--- src/rtl/tea_pkg.sv ---
// Shared definitions for the iterative TEA engine.
//   tea_word_t / tea_block_t / tea_key_t : 32/64/128-bit datapath types
//   TEA_DELTA                            : key-schedule constant
//   TEA_ENC / TEA_DEC                    : mode encoding on the mode input
//   tea_state_t                          : core sequencer states
//   tea_dec_sum()                        : starting sum for decryption
package tea_pkg;

  typedef logic [31:0]  tea_word_t;
  typedef logic [63:0]  tea_block_t;
  typedef logic [127:0] tea_key_t;

  localparam tea_word_t TEA_DELTA = 32'h9E3779B9;

  localparam logic TEA_ENC = 1'b0;
  localparam logic TEA_DEC = 1'b1;

  typedef enum logic [1:0] {
    ST_IDLE,
    ST_RUN,
    ST_DONE
  } tea_state_t;

  // Decryption walks the sum backwards from DELTA*ROUNDS (mod 2^32).
  function automatic tea_word_t tea_dec_sum(input tea_word_t delta,
                                            input int unsigned rounds);
    logic [63:0] prod;
    prod = 64'(delta) * 64'(rounds);
    return prod[31:0];
  endfunction

endpackage

--- src/rtl/tea_iter_core_if.sv ---
// Block/handshake bundle for tea_iter_core.
//   in_valid/in_ready   : input handshake; mode, data_in, key ride with it
//   out_valid/out_ready : output handshake; data_out rides with it
//   busy                : core is in RUN or DONE
// slave modport is the core side, master modport is the controller side.
interface tea_iter_core_if;
  import tea_pkg::*;

  logic       in_valid;
  logic       in_ready;
  logic       mode;
  tea_block_t data_in;
  tea_key_t   key;
  logic       out_valid;
  logic       out_ready;
  tea_block_t data_out;
  logic       busy;

  modport slave (
    input  in_valid, mode, data_in, key, out_ready,
    output in_ready, out_valid, data_out, busy
  );

  modport master (
    output in_valid, mode, data_in, key, out_ready,
    input  in_ready, out_valid, data_out, busy
  );

endinterface

--- src/rtl/tea_round.sv ---
// One combinational TEA round (encrypt or decrypt).
//   v0, v1, sum       : state entering the round
//   key               : {k0, k1, k2, k3}, k0 in the top word
//   mode              : TEA_ENC / TEA_DEC
//   v0_nxt, v1_nxt,
//   sum_nxt           : state leaving the round
module tea_round import tea_pkg::*; #(
  parameter tea_word_t DELTA = TEA_DELTA
) (
  input  tea_word_t v0,
  input  tea_word_t v1,
  input  tea_word_t sum,
  input  tea_key_t  key,
  input  logic      mode,
  output tea_word_t v0_nxt,
  output tea_word_t v1_nxt,
  output tea_word_t sum_nxt
);

  tea_word_t k0, k1, k2, k3;

  assign k0 = key[127:96];
  assign k1 = key[95:64];
  assign k2 = key[63:32];
  assign k3 = key[31:0];

  always_comb begin
    if (mode == TEA_ENC) begin
      sum_nxt = sum + DELTA;
      v0_nxt  = v0 + (((v1 << 4) + k0) ^ (v1 + sum_nxt) ^ ((v1 >> 5) + k1));
      v1_nxt  = v1 + (((v0_nxt << 4) + k2) ^ (v0_nxt + sum_nxt) ^ ((v0_nxt >> 5) + k3));
    end else begin
      // Decrypt undoes the halves in reverse order with the pre-decrement sum.
      v1_nxt  = v1 - (((v0 << 4) + k2) ^ (v0 + sum) ^ ((v0 >> 5) + k3));
      v0_nxt  = v0 - (((v1_nxt << 4) + k0) ^ (v1_nxt + sum) ^ ((v1_nxt >> 5) + k1));
      sum_nxt = sum - DELTA;
    end
  end

endmodule

--- src/rtl/tea_iter_core.sv ---
// Iterative TEA engine: UNROLL rounds per clock, ROUNDS rounds per block.
//   clk  : rising-edge clock
//   rst  : synchronous active-high reset
//   bus  : tea_iter_core_if.slave -- in_valid/in_ready with mode, data_in,
//          key; out_valid/out_ready with data_out; busy in RUN or DONE
// Block, key and mode are captured at accept; data_out holds until taken.
module tea_iter_core import tea_pkg::*; #(
  parameter int unsigned ROUNDS = 32,
  parameter int unsigned UNROLL = 1,
  parameter tea_word_t   DELTA  = TEA_DELTA
) (
  input logic           clk,
  input logic           rst,
  tea_iter_core_if.slave bus
);

  localparam int unsigned CW      = $clog2(ROUNDS) + 1;
  localparam tea_word_t   DEC_SUM = tea_dec_sum(DELTA, ROUNDS);

  tea_state_t     st;
  logic [CW-1:0]  cnt;
  logic [CW-1:0]  cnt_nxt;
  tea_word_t      v0_q, v1_q, sum_q;
  tea_key_t       key_q;
  logic           mode_q;
  tea_block_t     data_out_q;
  logic           out_valid_q;
  logic           in_ready_q;
  logic           busy_q;

  tea_word_t cv0  [UNROLL+1];
  tea_word_t cv1  [UNROLL+1];
  tea_word_t csum [UNROLL+1];

  assign cv0[0]  = v0_q;
  assign cv1[0]  = v1_q;
  assign csum[0] = sum_q;

  for (genvar i = 0; i < UNROLL; i++) begin : g_round
    tea_round #(.DELTA(DELTA)) u_round (
      .v0      (cv0[i]),
      .v1      (cv1[i]),
      .sum     (csum[i]),
      .key     (key_q),
      .mode    (mode_q),
      .v0_nxt  (cv0[i+1]),
      .v1_nxt  (cv1[i+1]),
      .sum_nxt (csum[i+1])
    );
  end

  assign cnt_nxt = cnt + CW'(UNROLL);

  always_ff @(posedge clk) begin
    if (rst) begin
      st          <= ST_IDLE;
      cnt         <= '0;
      v0_q        <= '0;
      v1_q        <= '0;
      sum_q       <= '0;
      key_q       <= '0;
      mode_q      <= TEA_ENC;
      data_out_q  <= '0;
      out_valid_q <= 1'b0;
      in_ready_q  <= 1'b1;
      busy_q      <= 1'b0;
    end else begin
      case (st)
        ST_IDLE: begin
          if (bus.in_valid) begin
            v0_q       <= bus.data_in[63:32];
            v1_q       <= bus.data_in[31:0];
            key_q      <= bus.key;
            mode_q     <= bus.mode;
            sum_q      <= (bus.mode == TEA_DEC) ? DEC_SUM : '0;
            cnt        <= '0;
            in_ready_q <= 1'b0;
            busy_q     <= 1'b1;
            st         <= ST_RUN;
          end
        end
        ST_RUN: begin
          v0_q  <= cv0[UNROLL];
          v1_q  <= cv1[UNROLL];
          sum_q <= csum[UNROLL];
          cnt   <= cnt_nxt;
          if (cnt_nxt == CW'(ROUNDS)) begin
            data_out_q  <= {cv0[UNROLL], cv1[UNROLL]};
            out_valid_q <= 1'b1;
            st          <= ST_DONE;
          end
        end
        ST_DONE: begin
          if (bus.out_ready) begin
            out_valid_q <= 1'b0;
            in_ready_q  <= 1'b1;
            busy_q      <= 1'b0;
            st          <= ST_IDLE;
          end
        end
        default: st <= ST_IDLE;
      endcase
    end
  end

  assign bus.in_ready  = in_ready_q;
  assign bus.out_valid = out_valid_q;
  assign bus.data_out  = data_out_q;
  assign bus.busy      = busy_q;

endmodule

--- src/flat_wrapper.sv ---
// flat-port wrapper written by rule: the top's interface ports become plain ports
module tea_iter_core_flat import tea_pkg::*;
#(
  parameter int unsigned ROUNDS = 32,
  parameter int unsigned UNROLL = 1,
  parameter tea_word_t   DELTA  = TEA_DELTA
)
  (clk, rst, bus_in_valid, bus_mode, bus_data_in, bus_key, bus_out_ready, bus_in_ready, bus_out_valid, bus_data_out, bus_busy);
  tea_iter_core_if bus_i ();
  input logic clk;
  input logic rst;
  input wire logic [$bits(bus_i.in_valid)-1:0] bus_in_valid;
  input wire logic [$bits(bus_i.mode)-1:0] bus_mode;
  input wire logic [$bits(bus_i.data_in)-1:0] bus_data_in;
  input wire logic [$bits(bus_i.key)-1:0] bus_key;
  input wire logic [$bits(bus_i.out_ready)-1:0] bus_out_ready;
  output wire logic [$bits(bus_i.in_ready)-1:0] bus_in_ready;
  output wire logic [$bits(bus_i.out_valid)-1:0] bus_out_valid;
  output wire logic [$bits(bus_i.data_out)-1:0] bus_data_out;
  output wire logic [$bits(bus_i.busy)-1:0] bus_busy;
  assign bus_i.in_valid = bus_in_valid;
  assign bus_i.mode = bus_mode;
  assign bus_i.data_in = bus_data_in;
  assign bus_i.key = bus_key;
  assign bus_i.out_ready = bus_out_ready;
  assign bus_in_ready = bus_i.in_ready;
  assign bus_out_valid = bus_i.out_valid;
  assign bus_data_out = bus_i.data_out;
  assign bus_busy = bus_i.busy;
  tea_iter_core #(.ROUNDS(ROUNDS), .UNROLL(UNROLL), .DELTA(DELTA)) u_core (.clk(clk), .rst(rst), .bus(bus_i));
endmodule
--- config.mk ---
export PLATFORM = asap7
export DESIGN_NAME = tea_iter_core_flat
export DESIGN_NICKNAME = d
export VERILOG_FILES = /design/src/rtl/tea_pkg.sv /design/src/rtl/tea_iter_core_if.sv /design/src/rtl/tea_round.sv /design/src/rtl/tea_iter_core.sv /design/src/flat_wrapper.sv
export SDC_FILE = /design/constraint.sdc
export NUM_CORES = 2
export LEC_CHECK = 0
export BUFFER_PORTS_ARGS = -buffer_cell BUFx2_ASAP7_75t_R
export CELL_PAD_IN_SITES_DETAIL_PLACEMENT = 1
export CELL_PAD_IN_SITES_GLOBAL_PLACEMENT = 1
export CORE_MARGIN = 1.2
export CORE_UTILIZATION = 35
export CORNER = WC
export DETAILED_ROUTE_END_ITERATION = 10
export PLACE_DENSITY = 0.71
export SLEW_MARGIN = 20
export SYNTH_ARGS = -nofsm -noshare
export SYNTH_HDL_FRONTEND = slang
export SYNTH_SLANG_ARGS = --single-unit
--- constraint.sdc ---
# times in ps, capacitances in fF
create_clock -name clk -period 2920 [get_ports clk]
set_input_delay 146 -clock clk [delete_from_list [all_inputs] [get_ports clk]]
set_output_delay 146 -clock clk [all_outputs]
set_load 5 [all_outputs]
==> summary.txt <==
Status
  • Status: completed

Clock tree
  • CTS Buffer Depth: 3
  • CTS Root Buffer Type: BUFx16f
  • CTS Hold Buffers Added: 0
  • Num CTS Buffers: 22
  • Clock slew at reported path FFs: 22 ps
  • Clk Latency, worst-skew pair: 124 ps
  • CTS Sinks: 300
  • Post-CTS resize count: 0
  • TritonCTS clock tree: built
  • Setup bufs post-CTS: 0
  • H-tree depth: 1

Layout
  • Share of post-route cells with drive strength above 1: 0.551
  • Multi-input gate area: 572 sq um
  • Final #Nets: 6005
  • Synthesis-to-finish area growth: 1.57%
  • Register area: 87.5 sq um
  • Filler Cell Count: 11900
  • Ant. Diodes: 0

Worst setup path
  • Setup CP Type: flip-flop to flip-flop
  • R2R Setup Slk: 511 ps
  • Crit Reg-Reg Startpoint: u_core.v0_q[5]$_SDFFE_PP0P_
  • Startpoint Class: flip-flop
  • CP arrival: 2500 ps
  • CP Capture Type: flip-flop
  • Critical-path maximum fanout: 17
  • Required @ worst endpoint: 3011 ps
  • Crit path max-delay cell type: DFFHQNx1
  • Delay of the slowest critical-path stage: 175 ps
  • Reg2reg path depth: 45
  • R2r endpoint: u_core.v0_q[30]$_SDFFE_PP0P_

Floorplanning
  • Core region area: 2040 sq um
  • Die X: 47.8 um
  • FP Rows: 167
  • Starting Density: 0.353
  • Die Ht: 47.8 um
  • Num ports: 264
  • Die ar.: 2280 sq um

Logic synthesis
  • Top-area cell type share of the netlist area: 0.203
  • YS warnings: 1
  • Synth area leaders: XNOR2x2 20%, DFFHQNx1 12%, MAJx2 6.3%, BUFx2 5.6%, OA211x2 5.1%
  • Post-synth ARST share: 0
  • Post-Syn Area: 720 sq um
  • Mapped Avg Cell Area: 0.121 sq um
  • Main flop type after synthesis: DFFHQNx1
  • Seq/Total Area, Yosys: 0.121
  • Adder-Cell Fraction of Synth Area: 0.0726
  • XOR/XNOR Fraction of Synth Area: 0.254
  • Seq cells post-synth: 300
  • Simple logic cell fraction of the synthesized area: 0.208
  • Main combinational cell family by area after synthesis: compound AO/OA/AOI/OAI gates
  • Synth Instances: 5944
  • Top-count cell post-synth: XNOR2x2
  • Synthesized net count: 6174
  • Top post-synthesis cells by count: 913 x XNOR2x2, 550 x BUFx2, 406 x INVx1
  • Post-synthesis compound-gate area fraction: 0.259
  • Yosys cell types: 49
  • Synth area leader: XNOR2x2

Routing
  • First DRT Iteration DRCs: 1118
  • ANT nets after route: 0
  • Wire per inst: 3.90 um
  • Via count: 56700
  • Drt first pass iters: 5
  • Drt total wl: 24200 um
  • Vias per std cell: 9.13
  • DR DRC count: 0

STA
  • RSZ-0062 raised after global routing: no
  • Final hold vios: 0
  • Max Clk Rate: 415 MHz
  • Final Setup Violations: 0
  • Slew Limit Fails: 0
  • Setup TNS: 0 ps
  • Minimum clock period: 2409 ps
  • Final Skew: 14.3 ps
  • Worst-margin pin slew: 252 ps
  • Slew headroom: 0.214
  • Fin crit share: 0.825

Global routing
  • Grt ovf: 0
  • GRT Util Overall: 0.122
  • Largest net degree at the start of global routing: 67
  • First-pass GRT wire length: 33400 um
  • Number of global-route vias before repair: 49300

Min path
  • Hold Path End: u_core.st[1]$_SDFFE_PP0P_
  • Hold path start: bus_out_ready
  • WHS Path Cells: 3
  • Worst min path class: input pin to flip-flop

Placement
  • HPWL Detailed: 19800 um
  • IO buf count: 263
  • Global placement routability congestion: 0.642

Flow run
  • Max Cap Viol: 0
-- flip-flops by register name (all words and copies together), names as in the netlist, 2 cells and up --
register,cells
u_core.st,2
u_core.v1_q,32
u_core.bus.data_out,64
u_core.cnt,6
u_core.key_q,128
u_core.sum_q,32
u_core.v0_q,32
-- how the worst max path moves through the flow --
| stage | slack (ps) | depth (start not counted) | start | end |
|---|---|---|---|---|
| floorplan | 735 | 41 | u_core.sum_q[1]$_SDFFE_PP0P_ | u_core.v1_q[31]$_SDFFE_PP0P_ |
| global placement | 557 | 45 | u_core.v0_q[5]$_SDFFE_PP0P_ | u_core.v0_q[30]$_SDFFE_PP0P_ |
| detailed placement | 545 | 44 | u_core.v0_q[5]$_SDFFE_PP0P_ | u_core.v0_q[30]$_SDFFE_PP0P_ |
| CTS | 529 | 44 | u_core.v0_q[5]$_SDFFE_PP0P_ | u_core.v0_q[30]$_SDFFE_PP0P_ |
| global route | 450 | 45 | u_core.v0_q[5]$_SDFFE_PP0P_ | u_core.v0_q[30]$_SDFFE_PP0P_ |
| finish | 511 | 45 | u_core.v0_q[5]$_SDFFE_PP0P_ | u_core.v0_q[30]$_SDFFE_PP0P_ |
-- layout make-up --
class,instances,share of cell area
Multi-Input combinational cell,4665,0.782
Tap cell,418,0.0167
Sequential cell,300,0.120
Clock buffer,33,0.0155
Clock inverter,7,0.00155
Timing Repair Buffer,379,0.0398
Inverter,407,0.0245
-- cells by family after synthesis --
kind of cell	Yosys count
and+or+nand+nor	1625
AOI/OAI and AO/OA	1519
xor gates and xnor gates	1141
buffers and inverters	979
adders and majority gates	380
DFF	300
-- layer usage --
layer | up-vias | routed length (um) | part of all wire | global-route usage
M1 | 20000 | - | - | -
M2 | 33000 | 8830 | 0.36 | 0.265
M3 | 3289 | 12500 | 0.52 | 0.271
M4 | 397 | 1920 | 0.079 | 0.0202
M5 | 8 | 913 | 0.038 | 0.0280
M6 | 4 | 6 | 0.00025 | 0.0000271
M7 | - | 20 | 0.00083 | 0.000921
-- stage by stage --
step	hold WS [ps]	cell area (sq um)	utilization	std cells	setup WS (ps)
2_1_floorplan	75.5	720	-	5944	735
3_3_place_gp	78.2	717	0.351	6157	557
3_5_place_dp	78.4	718	0.351	6161	545
4_1_cts	51.8	730	0.357	6201	529
5_1_grt	59.6	732	0.358	6209	450
6_report	67.9	732	0.358	6209	511
-- worst max-delay path, delay by kind of cell, from the launching register on --
family	cells	cell delay, ps
AOI/OAI and AO/OA	19	871
and+or+nand+nor	11	547
adders and majority gates	8	451
xor gates and xnor gates	4	224
DFF	1	175
buffers and inverters	3	100
-- placed cells by master (no fill, tap or decap), drive strengths merged, types with 81 or more instances in the layout --
cell	n
BUF	412
NAND2	404
OA21	272
XOR2	213
OA211	312
NOR2	121
AND2	255
OR2	265
AND3	126
XNOR2	928
AO221	92
OAI21	115
MAJ	347
DFFHQN	300
OR3	196
AO21	328
OR4	81
INV	412
Power is not shown: default switching activity piles up to over one toggle a cycle in this logic, so the estimate is an artifact.
